**src/rtl/uart_rx_deserializer.sv**
```systemverilog
// UART receiver: 16x oversampling, 2-of-3 majority per bit, 5-8 data bits with
// optional parity and 1/2 stop bits, one-deep valid/ready output slot.
module uart_rx_deserializer #(
  parameter int DIV_W = 16
) (
  input  logic             clk,
  input  logic             rst_n,
  input  logic [DIV_W-1:0] baud_div,
  input  logic [1:0]       data_bits,
  input  logic             parity_en,
  input  logic             parity_odd,
  input  logic             stop2,
  input  logic             rx,
  output logic [7:0]       rx_data,
  output logic             rx_valid,
  input  logic             rx_ready,
  output logic             parity_err,
  output logic             frame_err,
  output logic             overrun,
  output logic             busy,
  output logic [2:0]       state_dbg
);

  typedef enum logic [2:0] {IDLE, START, DATA, PARITY, STOP1, STOP2} state_t;

  state_t           state, state_next;
  logic             rx_s1, rx_s2, rx_prev;
  logic             fall;
  logic [DIV_W-1:0] div_q;
  logic [DIV_W-1:0] tick_cnt;
  logic             tick;
  logic [3:0]       sub_cnt;
  logic             samp7, samp8;
  logic             maj, mid, bit_end;
  logic [2:0]       bit_cnt;
  logic [1:0]       nbits_q;
  logic             par_en_q, par_odd_q, stop2_q;
  logic [7:0]       data_q;
  logic             perr_q, ferr_q;
  logic             complete;
  logic             slot_free;

  // Valid/ready: a character transfers on any clk where rx_valid && rx_ready;
  // rx_data and the error flags hold steady while rx_valid && !rx_ready.

  assign fall      = rx_prev & ~rx_s2;
  assign tick      = (state != IDLE) && (tick_cnt == div_q);
  assign maj       = (samp7 & samp8) | (samp7 & rx_s2) | (samp8 & rx_s2);
  assign mid       = tick && (sub_cnt == 4'd9);
  assign bit_end   = tick && (sub_cnt == 4'd15);
  assign slot_free = !rx_valid || rx_ready;
  assign busy      = (state != IDLE);
  assign state_dbg = state;

  always_ff @(posedge clk or negedge rst_n) begin
    if (!rst_n) begin
      rx_s1   <= 1'b1;
      rx_s2   <= 1'b1;
      rx_prev <= 1'b1;
    end else begin
      rx_s1   <= rx;
      rx_s2   <= rx_s1;
      rx_prev <= rx_s2;
    end
  end

  // Counters are held at zero in IDLE so bit phase aligns to the start edge.
  always_ff @(posedge clk or negedge rst_n) begin
    if (!rst_n) begin
      tick_cnt <= '0;
      sub_cnt  <= '0;
      samp7    <= 1'b1;
      samp8    <= 1'b1;
    end else if (state == IDLE) begin
      tick_cnt <= '0;
      sub_cnt  <= '0;
    end else begin
      tick_cnt <= tick ? '0 : tick_cnt + 1'b1;
      if (tick) begin
        sub_cnt <= sub_cnt + 4'd1;
        if (sub_cnt == 4'd7) samp7 <= rx_s2;
        if (sub_cnt == 4'd8) samp8 <= rx_s2;
      end
    end
  end

  always_ff @(posedge clk or negedge rst_n) begin
    if (!rst_n) state <= IDLE;
    else        state <= state_next;
  end

  always_comb begin
    state_next = state;
    complete   = 1'b0;
    case (state)
      IDLE:   if (fall) state_next = START;
      START: begin
        if (mid && maj)   state_next = IDLE;
        else if (bit_end) state_next = DATA;
      end
      DATA:   if (bit_end && (bit_cnt == {1'b1, nbits_q}))
                state_next = par_en_q ? PARITY : STOP1;
      PARITY: if (bit_end) state_next = STOP1;
      STOP1: begin
        if (mid && !stop2_q) begin
          complete   = 1'b1;
          state_next = IDLE;
        end else if (bit_end) begin
          state_next = STOP2;
        end
      end
      STOP2: begin
        if (mid) begin
          complete   = 1'b1;
          state_next = IDLE;
        end
      end
      default: state_next = IDLE;
    endcase
  end

  always_ff @(posedge clk or negedge rst_n) begin
    if (!rst_n) begin
      div_q     <= '0;
      nbits_q   <= '0;
      par_en_q  <= 1'b0;
      par_odd_q <= 1'b0;
      stop2_q   <= 1'b0;
      data_q    <= '0;
      bit_cnt   <= '0;
      perr_q    <= 1'b0;
      ferr_q    <= 1'b0;
    end else begin
      if (state == IDLE && fall) begin
        div_q     <= baud_div;
        nbits_q   <= data_bits;
        par_en_q  <= parity_en;
        par_odd_q <= parity_odd;
        stop2_q   <= stop2;
        data_q    <= '0;
        bit_cnt   <= '0;
        perr_q    <= 1'b0;
        ferr_q    <= 1'b0;
      end
      if (state == DATA && mid)     data_q[bit_cnt] <= maj;
      if (state == DATA && bit_end) bit_cnt <= bit_cnt + 3'd1;
      if (state == PARITY && mid)   perr_q <= (maj != ((^data_q) ^ par_odd_q));
      if ((state == STOP1 || state == STOP2) && mid && !maj) ferr_q <= 1'b1;
    end
  end

  // The final stop sample is folded in directly since ferr_q updates too late.
  always_ff @(posedge clk or negedge rst_n) begin
    if (!rst_n) begin
      rx_data    <= '0;
      rx_valid   <= 1'b0;
      parity_err <= 1'b0;
      frame_err  <= 1'b0;
      overrun    <= 1'b0;
    end else begin
      if (complete && slot_free) begin
        rx_data    <= data_q;
        parity_err <= perr_q;
        frame_err  <= ferr_q | ~maj;
        rx_valid   <= 1'b1;
      end else if (rx_valid && rx_ready) begin
        rx_valid <= 1'b0;
      end
      if (complete && !slot_free)   overrun <= 1'b1;
      else if (rx_valid && rx_ready) overrun <= 1'b0;
    end
  end

endmodule

```
**config.mk**
```make
export PLATFORM = asap7
export DESIGN_NAME = uart_rx_deserializer
export DESIGN_NICKNAME = d
export VERILOG_FILES = /design/src/rtl/uart_rx_deserializer.sv
export SDC_FILE = /design/constraint.sdc
export NUM_CORES = 1
export LEC_CHECK = 0
export BUFFER_PORTS_ARGS = -buffer_cell BUFx2_ASAP7_75t_R
export CORE_ASPECT_RATIO = 1.5
export CORE_UTILIZATION = 31
export CORNER = WC
export CTS_BUF_LIST = BUFx2_ASAP7_75t_R
export DETAILED_ROUTE_END_ITERATION = 10
export PLACE_DENSITY = 0.46
export RECOVER_POWER = 50
export SETUP_SLACK_MARGIN = 2.0
export SLEW_MARGIN = 10
export SYNTH_ARGS = -nofsm -noshare
export SYNTH_HDL_FRONTEND = slang
export SYNTH_SLANG_ARGS = --single-unit
```
**constraint.sdc**
```tcl
# times in ps, capacitances in fF
create_clock -name clk -period 1360 [get_ports clk]
set_input_delay 68 -clock clk [delete_from_list [all_inputs] [get_ports clk]]
set_output_delay 68 -clock clk [all_outputs]
set_load 0.5 [all_outputs]
```
# Yosys cells after proc, flatten, opt, wreduce, memory -nomap -nowiden
# Index checks and enable logic that the tools add are counted.
dict set report word_totals {
  regBits 74
}
dict set report classes {
  addsub 3
  magnitude_cmp 2
  eq_ne 18
  n_mux 30
  bitwise_logic 11
  n_reduce_logical 34
}
# cell count
set ops {}
lappend ops {{3-bit two-way mux} 11}
lappend ops {{16-bit two-way mux} 2}
lappend ops {{3-bit case mux with 6 select lines} 1}
lappend ops {{16-bit by 1-bit adder with 16-bit output, second input constant} 1}
lappend ops {{16-bit == test} 1}
lappend ops {{1-bit logical AND} 16}
lappend ops {{8-bit two-way mux} 2}
lappend ops {{4-bit == test, second input constant} 3}
lappend ops {{2-bit nonzero test} 6}
lappend ops {{1-bit two-way mux} 9}
lappend ops {{8-bit bitwise mux} 1}
lappend ops {{4-bit two-way mux} 2}
lappend ops {{2-bit != test, second input constant} 4}
lappend ops {{8-bit XOR reduction} 1}
lappend ops {{3-bit by 2-bit == test with 1-bit output, second input constant} 2}
lappend ops {{3-bit == test, second input constant} 2}
lappend ops {{3-bit != test, second input constant} 2}
lappend ops {{3-bit AND reduction} 2}
lappend ops {{6-bit AND reduction} 1}
lappend ops {{4-bit by 1-bit adder with 4-bit output, second input constant} 1}
lappend ops {{1-bit AND} 4}
lappend ops {{4-bit by 3-bit == test with 1-bit output, second input constant} 1}
lappend ops {{1-bit zero test} 4}
lappend ops {{3-bit by 4-bit < comparator with 1-bit output, second input constant} 1}
lappend ops {{13 further kinds} 18}

# Depth between registers and ports, before layout
# Gate-level depths: netlist of the first run.
dict set report logic_depth {
  word_depth 8
  ltp_mapped 9
}

# Worst setup path before layout of the first run
# OpenSTA, ideal clock, no wires.
dict set report synth_timing {
  path_kind {reg2reg}
  startpoint {register tick_cnt[0]}
  endpoint {register tick_cnt[15]}
  t_arrival_ps 581.2
  required_ps 1326.7
  slack_ps 745.4
  stages_incl_launch_ff 8
  cell_sequence {DFFASRHQNx1 OR5x2 OR4x2 OR4x2 OR3x1 OR3x1 XOR2x2 AND2x4}
}
dict set report synth_via {
  elab_chain_len 4
}
# item line
set synth_lines {}
lappend synth_lines {{from (decl)} 30} ;# logic [DIV_W-1:0] tick_cnt;
lappend synth_lines {{from (signal assigned)} 78} ;# tick_cnt <= tick ? '0 : tick_cnt + 1'b1;
lappend synth_lines {{parallel branches: the longest is 2 deep, another holds 16-bit by 1-bit adder with 16-bit output} --}
lappend synth_lines {{16-bit two-way mux *} 78}
lappend synth_lines {{16-bit two-way mux *} 74} ;# end else if (state == IDLE) begin
# Mark *: on every way between the ends.
# A chain may end at the register's enable or synchronous reset.

# Worst setup path in the final report of the first run
# Ends and elaborated chain as after synthesis.

==> reports/results.ini, run 1 <==
[run_status]
run_status = finished, final reports clean

[power_and_ir_drop]
seqPwrFrac = 0.408
pwr-share-comb = 0.438
peakVddDrop_mv = 0.8309
p_leak_uw = 0.6690
clkPwrFrac = 0.154
cell_internal_pwr_uw = 92.78
p_switching_uw = 58.10
fin_total_pwr_uw = 151.5
power_per_cell_area_nw_per_um2 = 2164
swShare = 0.3834

[sta]
max_clock_freq_mhz = 1556
final_min_period_over_clock_period = 0.4725
totalNegativeSetupSlack_ps = 0
setup_viol = 0
maxSlewHeadroom = 0.1245
finClkSkew_ps = 9.796
grt_setup_unrepaired = no
layout_min_cycle_time_ps = 642.6
worst_slew_pin_slew_ps = 280.2
timing.final.max_slew_violations = 0
finalHoldViolCount = 0

[synthesis]
post_synth_num_cell_types = 30
post-synth-top-count-cell = DFFASRHQNx1
yosysWarningCount = 1
postSynthRegisterBits = 74
mappedNetlistArea_um2 = 58.34
synth_flop_cell = DFFASRHQNx1
yosys-top-cells-area = DFFASRHQNx1 48%, NOR2x1 6.4%, XOR2x2 6.3%
synth.yosys.seq_area_share = 0.4809
synth_top_cell_area_share = 0.4809
postSynthAreaPerCell_um2 = 0.1511
synth.top_cells.by_count = 74 x DFFASRHQNx1, 43 x NOR2x1, 38 x AO21x1
netlist_instances = 386
netlist.top_cell.by_area = DFFASRHQNx1
async_reset_ff_frac = 1.000

[drt]
wl_per_cell_um = 1.712
drtIter0Drc = 103
detail_route.drc_violations = 0
wl_m4_um = 52
route.m3.wl_um = 629
ant_nets = 0
route.detailed.vias_per_inst = 5.871
detailroute.via_count = 3816
route.final.wire_length_um = 1113
m2_wirelength_um = 405
highest_layer = M5
drt_pre_antenna_iters = 3

[floorplanning]
die_area_um2 = 248.2
pin_count = 41
core-area_um2 = 183.2
die_h_um = 18.80
starting_density_of_the_core = 0.3184
die-width_um = 13.20
core.rowCount = 61

[worst_setup_path]
critical_path_required_ps = 1434
crit_slowest_cell = DFFASRHQNx1
cp_max_fanout = 6
crit_arrival_ps = 716
depth_of_the_worst_register_to_register_path = 7
startpoint_type = register
crit_path_max_incr_delay_ps = 133
cp_cell_sequence = OR5x2 > OR4x2 > OR4x2 > OR3x1 > OR3x1 > XOR2x2 > AND2x4
crit_path_end_kind = register
setup.worst_path.class = reg -> reg

[flow_run]
cap_viol_max_count = 0

[cts]
cts.sinks = 74
cts_max_level = 3
cts.reportedPaths.clkPinSlew_ps = 54
post-cts-setup-buffers = 0
numCtsBuffers = 9
cts_buffer_depth = 2
root_buffer = BUFx2
cts_resized = 0
tritoncts = built
worst_skew_pair.late_latency_ps = 101

[global_route]
largest_net_degree_at_the_start_of_global_routing = 42
first_global_vias = 3664
global_route.overflow_total = 0
grt_usage = 0.05747
first_pass_grt_wire_length_um = 1785

[layout]
insertedDiodeCount = 0
layout-drive-gt1-share = 0.2992
layout-area-overhead-vs-synth_pct = 20.07
finalInstanceArea_um2 = 70.04
finish.net_count = 549

[placed_design]
portbufs = 40
place.gp.congestion = 0.5400
post_dp_cell_area_um2 = 67.07
place_hpwl_um = 855.5

[min_path]
hold_path_depth = 3
min-delay-path-class = in -> reg

-- state kept, by name, summed over array words and instances (netlist names) --
name / cells
div_q: 16
tick_cnt: 16
data_q: 8
rx_data: 8
sub_cnt: 4
bit_cnt: 3
state_dbg: 3
nbits_q: 2
ferr_q: 1
frame_err: 1
overrun: 1
par_en_q: 1
par_odd_q: 1
parity_err: 1
perr_q: 1
rx_prev: 1
rx_s1: 1
rx_s2: 1
rx_valid: 1
samp7: 1
samp8: 1
stop2_q: 1
-- what timing repair did --
action / CTS / global route
endpoints found under the setup margin: 0 / 0
hold buffers: 26 / 1
hold endpoints to repair: 64 / 1
-- critical path: cells and delay by family (launching register included) --
family                    cells  cell delay [ps]
and+or+nand+nor               6              429
DFF                           1              133
xor gates and xnor gates      1               54
-- final timing paths --
| path | slack, ps | from | to |
|---|---|---|---|
| min | 14 | baud_div[8] | div_q[8]$_DFFE_PN0P_ |
| max in group asynchronous | 1035 | rst_n | rx_s1$_DFF_PN1_ |
| min in group asynchronous | 35 | rst_n | rx_data[5]$_DFFE_PN0P_ |
| max | 717 | tick_cnt[0]$_DFF_PN0_ | tick_cnt[15]$_DFF_PN0_ |
| max reg2reg | 717 | tick_cnt[0]$_DFF_PN0_ | tick_cnt[15]$_DFF_PN0_ |
| min reg2reg | 67 | rx_s1$_DFF_PN1_ | rx_s2$_DFF_PN1_ |
-- metal layers --
metal | track usage | vias up
M1 | - | 1507
M2 | 0.1113 | 2145
M3 | 0.1326 | 134
M4 | 0.01645 | 30
M5 | 0.01817 | 0
M6 | 0 | 0
M7 | 0 | -
-- power by group through the flow --
stage | Sequential (uW) | Clock, uW | Combinational [uW]
after floorplan | 60.4 | 0 | 58.4
after global placement | 63.2 | 0 | 65.6
after detailed placement | 63.3 | 0 | 65.9
after CTS | 62.1 | 24.6 | 67.2
after global routing | 62.8 | 25.9 | 70.4
final | 61.9 | 23.3 | 66.4
-- through the flow --
stage            util  worst slack, ps  hold slack [ps]  cells
3_3_place_gp   0.3661            729.6            68.12    608
3_5_place_dp   0.3661            727.1            68.29    608
6_report       0.3823            717.4            13.79    650
5_1_grt        0.3823            705.9          0.01887    650
2_1_floorplan       -            745.4            25.16    459
4_1_cts        0.3820            718.4            5.499    649
-- placed cells by master (no fill, tap or decap) --
cell type / Yosys / final
AND2x2: 16 / 16
AND2x4: 1 / 1
AND3x1: 25 / 25
AND4x1: 2 / 2
AND5x1: 6 / 6
AO21x1: 38 / 38
AO31x2: 1 / 1
AO32x1: 1 / 1
AOI21x1: 13 / 13
AOI221x1: 1 / 1
AOI22x1: 1 / 1
BUFx2: 16 / 80
DFFASRHQNx1: 74 / 74
INVx1: 29 / 29
INVx2: 0 / 5
NAND2x1: 16 / 16
NOR2x1: 43 / 43
NOR2x2: 1 / 1
NOR3x1: 1 / 1
OA211x2: 1 / 1
OA21x2: 11 / 11
OAI21x1: 12 / 12
OR2x2: 3 / 3
OR2x4: 2 / 2
OR3x1: 18 / 18
OR4x1: 16 / 16
OR4x2: 2 / 2
OR5x2: 1 / 1
TIEHIx1: 1 / 74
XNOR2x2: 11 / 11
XOR2x2: 23 / 23
-- logic make-up after synthesis --
group,Yosys count,share of synthesized area
AO/OA/AOI/OAI,79,0.1402
XOR/XNOR,34,0.09348
buffers and inverters,45,0.04174
flip-flops,74,0.4809
other,1,0.0007498
AND/OR/NAND/NOR,153,0.2429
-- layout make-up --
type	count	area (um^2)
Tap cell	122	3.558
Inverter	29	1.268
Sequential cell	74	28.05
Clock inverter	5	0.2916
Timing Repair Buffer	70	5.103
Multi-Input combinational cell	266	27.80
Tie cell	74	3.237
Clock buffer	10	0.7290
Fill cell	926	113.2
Note: power is estimated with default switching activity, not from simulation.
==> run 2, diff against run 1 <==
clock period = 630 ps   (was 1360 ps; I/O delays follow)
==> reports/results.ini, run 2 (same netlist as run 1, synthesis figures left out) <==
[run_status]
run_status = finished, final reports clean

[drt]
drt_pre_antenna_iters = 4  ; +1
route.detailed.vias_per_inst = 5.745  ; -2.1%
drtIter0Drc = 74  ; -28%
ant_nets = 0  ; unchanged
wl_per_cell_um = 1.699  ; -0.80%
detail_route.drc_violations = 0  ; unchanged
detailroute.via_count = 4079  ; +6.9%
route.final.wire_length_um = 1206  ; +8.4%

[worst_setup_path]
crit_path_max_incr_delay_ps = 126  ; -6 ps
r2r_setup_slack_ps = 28  ; -689 ps
critical_path_required_ps = 705  ; -729 ps
crit_arrival_ps = 677  ; -40 ps
crit_path_end_kind = register
crit_slowest_cell = DFFASRHQNx1
setup.worst_path.class = reg -> reg
startpoint_type = register
cp_max_fanout = 4  ; -2
cp_cell_sequence = OR5x2 > OR4x2 > OR4x2 > OR3x1 > OR3x1 > XOR2x2 > AND2x4

[layout]
layout-drive-gt1-share = 0.3707  ; +0.07151
layout_commonest_cell = BUFx2
largest_registers = div_q: 16 flops, tick_cnt: 16 flops
finish.net_count = 608  ; +11%
layout_common_cells = 140 x BUFx2, 74 x DFFASRHQNx1, 74 x TIEHIx1
insertedDiodeCount = 0  ; unchanged
area_of_the_multi_input_gates_um2 = 27.80  ; unchanged
post_layout_nonfiller_instances = 710  ; +9.2%
ff_latch_area_um2 = 28.05  ; unchanged
layout-area-overhead-vs-synth_pct = 27.62
fillCellCount = 984  ; +6.3%
finalInstanceArea_um2 = 74.45  ; +6.3%
finalCoreUtilization = 0.4063  ; +0.02403

[power_and_ir_drop]
p_leak_uw = 0.7352  ; +9.9%
peakVddDrop_mv = 1.926  ; +130%
power_per_cell_area_nw_per_um2 = 4712  ; +120%

[sta]
grt_setup_unrepaired = no
final_min_period_over_clock_period = 0.9551  ; +0.4826
timing.final.max_slew_violations = 0  ; unchanged
worst_slew_pin_slew_ps = 244.4  ; -35.78 ps
layout_min_cycle_time_ps = 601.7  ; -40.93 ps
finClkSkew_ps = 9.948  ; +0.1522 ps
max_clock_freq_mhz = 1662  ; +6.8%
totalNegativeSetupSlack_ps = 0  ; unchanged
final.setup.worst_slack_ps = 28.30  ; -689.1 ps
finalHoldViolCount = 0  ; unchanged
maxSlewHeadroom = 0.2363  ; +0.1118
setup_viol = 0  ; unchanged

[placed_design]
dp_worst_setup_slack_ps = 38.33  ; -688.8 ps
dp_cells = 617  ; +1.5%
post_dp_cell_area_um2 = 67.75  ; +1.0%
place_hpwl_um = 871.1  ; +1.8%
place.gp.congestion = 0.5350  ; -0.93%
portbufs = 40  ; unchanged

[global_route]
largest_net_degree_at_the_start_of_global_routing = 36  ; -14%
global_route.overflow_total = 0  ; unchanged
first_pass_grt_wire_length_um = 1923  ; +7.7%
grt_usage = 0.06155  ; +0.004078
first_global_vias = 4002  ; +9.2%

[cts]
worst_skew_pair.late_latency_ps = 102  ; +2 ps
cts.reportedPaths.clkPinSlew_ps = 58  ; +4 ps
cts.sinks = 74  ; unchanged
cts_resized = 0  ; unchanged
cts_max_level = 3  ; unchanged
cts_buffer_depth = 2  ; unchanged
post-cts-setup-buffers = 0  ; unchanged
cts_hold_buf = 75  ; +190%
root_buffer = BUFx2
tritoncts = built
numCtsBuffers = 9  ; unchanged

[floorplanning]
die_h_um = 18.80  ; unchanged
core-area_um2 = 183.2  ; unchanged
starting_density_of_the_core = 0.3184  ; unchanged
core.rowCount = 61  ; unchanged
pin_count = 41  ; unchanged
die-width_um = 13.20  ; unchanged
die_area_um2 = 248.2  ; unchanged

[flow_run]
cap_viol_max_count = 0  ; unchanged

[min_path]
min-delay-path-class = in -> async

==> run 2: changes by cell type in the layout (fill, tap and decap cells not counted), sizes merged <==
cell  change
INV       -1
BUF      +61
==> run 2: worst paths after layout <==
| kind | startpoint | endpoint | cells past startpoint |
|---|---|---|---|
| worst max-delay path | tick_cnt[2]$_DFF_PN0_ | tick_cnt[15]$_DFF_PN0_ | 7 |
| worst min-delay path | rst_n | rx_prev$_DFF_PN1_ | 5 |
| worst max register to register | tick_cnt[2]$_DFF_PN0_ | tick_cnt[15]$_DFF_PN0_ | 7 |
| worst min register to register | rx_s1$_DFF_PN1_ | rx_s2$_DFF_PN1_ | 1 |
| max in group asynchronous | rst_n | div_q[11]$_DFFE_PN0P_ | 5 |
| min in group clk | rx | rx_s1$_DFF_PN1_ | 5 |
==> run 2: routing by layer <==
layer,vias up,global-route usage,routed length [um]
M4,30,0.01582,49
M7,-,0,0
M2,2306,0.1165,433
M5,0,0.01867,26
M3,117,0.1462,697
M6,0,0,0
M1,1626,-,-
==> run 2: per-stage QoR <==
stage / power [uW] / hold WS [ps]
6_report: 350.8 / 18.24
3_3_place_gp: 279.8 / 38.66
2_1_floorplan: 255.7 / -11.34
4_1_cts: 354.2 / 0.1982
5_1_grt: 367.1 / 14.19
3_5_place_dp: 280.4 / 38.88
==> run 2: power by group <==
part | internal (uW) | switching (uW) | total, uW
combinational | 90.8 | 73.5 | 165
sequential | 111 | 21.2 | 132
clock | 16.1 | 37.4 | 53.6
==> run 2: critical path, delay by kind of cell (launching register included) <==
family	cells	cell delay (ps)
AND/OR/NAND/NOR	6	394
flip-flops	1	126
XOR/XNOR	1	54
==> run 2: cell type report <==
cell class                      count  share of cell area
Timing Repair Buffer              129              0.1265
Multi-Input combinational cell    266              0.3735
Inverter                           29             0.01704
Sequential cell                    74              0.3768
Tap cell                          122             0.04779
Tie cell                           74             0.04348
Clock inverter                      4            0.003134
Clock buffer                       12             0.01175
==> run 3, diff against run 2 <==
PLACE_DENSITY = 0.48   (was 0.46)
clock period = 520 ps   (was 630 ps; I/O delays follow)
==> reports/results.ini, run 3 (same netlist as run 1, synthesis figures left out) <==
[cts]
worst_skew_pair.late_latency_ps = 100  ; -3 ps
numCtsBuffers = 9  ; unchanged
cts.reportedPaths.clkPinSlew_ps = 52  ; -7 ps
cts.sinks = 74  ; unchanged
cts_buffer_depth = 2  ; unchanged
cts_max_level = 3  ; unchanged
tritoncts = built
root_buffer = BUFx2

[min_path]
min_delay_worst_endpoint = rx_s1$_DFF_PN1_
holdCritStartpoint = rx
hold_path_depth = 5
min-delay-path-class = in -> reg

[layout]
layout_common_cells = 186 x BUFx2, 74 x DFFASRHQNx1, 74 x TIEHIx1
layout_commonest_cell = BUFx2
ff_latch_area_um2 = 28.05  ; unchanged
fillCellCount = 973  ; -1.1%
largest_registers = div_q: 16 flops, tick_cnt: 16 flops
area_of_the_multi_input_gates_um2 = 28.42  ; +2.2%
layout-area-overhead-vs-synth_pct = 36.44
post_layout_nonfiller_instances = 766  ; +7.9%
insertedDiodeCount = 0  ; unchanged
finalInstanceArea_um2 = 79.59  ; +6.9%
finish.net_count = 665  ; +9.4%
layout-drive-gt1-share = 0.4286  ; +0.05782

[placed_design]
dp_cells = 669  ; +8.4%
dp_worst_setup_slack_ps = -22.04  ; -60.38 ps
place.gp.congestion = 0.5466  ; +2.2%
post_dp_cell_area_um2 = 72.40  ; +6.9%
portbufs = 40  ; unchanged
place_hpwl_um = 905.1  ; +3.9%

[global_route]
global_route.overflow_total = 0  ; unchanged
grt_usage = 0.06164  ; +0.00009314
largest_net_degree_at_the_start_of_global_routing = 40  ; +11%
first_pass_grt_wire_length_um = 1948  ; +1.3%
first_global_vias = 4157  ; +3.9%

[floorplanning]
core-area_um2 = 183.2  ; unchanged
die_h_um = 18.80  ; unchanged
die-width_um = 13.20  ; unchanged
pin_count = 41  ; unchanged
starting_density_of_the_core = 0.3184  ; unchanged
die_area_um2 = 248.2  ; unchanged
core.rowCount = 61  ; unchanged

[worst_setup_path]
cp_cell_sequence = OR5x2 > OR4x2 > OR4x2 > OR3x1 > OR3x1 > XOR2x2 > AND2x4
setup.worst_path.class = reg -> reg
critical_path_required_ps = 593  ; -112 ps
crit_arrival_ps = 625  ; -52 ps
crit_path_end_kind = register
depth_of_the_worst_register_to_register_path = 7  ; unchanged
crit_path_max_incr_delay_ps = 116  ; -11 ps
startpoint_type = register
r2r_start = tick_cnt[1]$_DFF_PN0_
regToRegEndpoint = tick_cnt[15]$_DFF_PN0_
crit_slowest_cell = DFFASRHQNx1
r2r_setup_slack_ps = -32  ; -60 ps
path_delay_family = simple AND/OR/NAND/NOR gates
buffer_and_inverter_count_on_the_worst_path = 0  ; unchanged
cp_max_fanout = 3  ; -1

[sta]
layout_min_cycle_time_ps = 552.2  ; -49.51 ps
grt_setup_unrepaired = yes
setup_viol = 26  ; +26
final_min_period_over_clock_period = 1.062  ; +0.1068
worst_slew_pin_slew_ps = 271.8  ; +27.38 ps
finalHoldViolCount = 0  ; unchanged
finClkSkew_ps = 9.533  ; -0.4145 ps
final.setup.worst_slack_ps = -32.19  ; -60.49 ps
maxSlewHeadroom = 0.1508  ; -0.08555
totalNegativeSetupSlack_ps = -371.3  ; -371.3 ps
timing.final.max_slew_violations = 0  ; unchanged
max_clock_freq_mhz = 1811  ; +9.0%

[run_status]
run_status = finished with violations
failed_checks = setup timing

[flow_run]
cap_viol_max_count = 0  ; unchanged

[drt]
detailroute.via_count = 4218  ; +3.4%
route.final.wire_length_um = 1206  ; unchanged
drtIter0Drc = 71  ; -4.1%
detail_route.drc_violations = 0  ; unchanged
wl_per_cell_um = 1.574  ; -7.3%
drt_pre_antenna_iters = 4  ; unchanged
ant_nets = 0  ; unchanged
route.detailed.vias_per_inst = 5.507  ; -4.2%

[power_and_ir_drop]
fin_total_pwr_uw = 455.7  ; +30%
power_per_cell_area_nw_per_um2 = 5725  ; +21%
p_leak_uw = 0.8512  ; +16%
peakVddDrop_mv = 2.486  ; +29%

run 3: changes by cell type in the layout (fill, tap and decap cells not counted):
| cell | before | now |
|---|---|---|
| BUFx6f | 0 | 5 |
| BUFx2 | 140 | 186 |
| OR3x1 | 18 | 16 |
| OR3x2 | 0 | 2 |
| INVx3 | 0 | 1 |
| BUFx3 | 1 | 6 |
| AND2x2 | 16 | 6 |
| INVx2 | 4 | 3 |
| AND2x4 | 1 | 11 |
run 3: where the power goes:
part	switching [uW]	internal, uW	total [uW]
sequential	21.0	135	156
combinational	102	134	237
clock	44.5	18.4	62.9
total	167	287	456
run 3: metal layers:
layer / global-route usage / vias up / wire, um
M3: 0.1501 / 109 / 702
M2: 0.1131 / 2345 / 427
M4: 0.01724 / 25 / 49
M5: 0.01634 / 0 / 25
M6: 0 / 0 / 0
M7: 0 / - / 0
M1: - / 1739 / -
run 3: worst register-to-register path, delay by kind of cell, from the launching register on:
kind	cells	stage delay [ps]
AND/OR/NAND/NOR	6	359
XOR/XNOR	1	53
flip-flops	1	116
run 3: layout make-up:
type / count / share of cell area
Multi-Input combinational cell: 266 / 0.3570
Sequential cell: 74 / 0.3524
Timing Repair Buffer: 186 / 0.1760
Tap cell: 122 / 0.04470
Tie cell: 74 / 0.04067
Inverter: 29 / 0.01594
Clock buffer: 11 / 0.01008
Clock inverter: 4 / 0.003114
run 3: repair_timing:
action,4_1_cts,5_1_grt
setup endpoints to repair,27,29
endpoints found under the hold margin,59,5
setup buffers,4,2
pin swaps,15,8
hold buffers,75,1
run 3: worst max path at each step:
stage                               start                     end  cells past startpoint
global placement    tick_cnt[4]$_DFF_PN0_  tick_cnt[15]$_DFF_PN0_                      7
finish              tick_cnt[1]$_DFF_PN0_  tick_cnt[15]$_DFF_PN0_                      7
CTS                 tick_cnt[1]$_DFF_PN0_  tick_cnt[15]$_DFF_PN0_                      7
detailed placement  tick_cnt[3]$_DFF_PN0_     data_q[6]$_DFF_PN0_                      8
floorplan           tick_cnt[1]$_DFF_PN0_  tick_cnt[15]$_DFF_PN0_                      7
global route        tick_cnt[1]$_DFF_PN0_  tick_cnt[15]$_DFF_PN0_                      7
run 3: through the flow:
stage	utilization	hold WS (ps)
floorplan	-	-16.84
global placement	0.3952	33.15
detailed placement	0.3952	33.26
CTS	0.4332	3.515
global route	0.4344	11.41
finish	0.4344	24.69
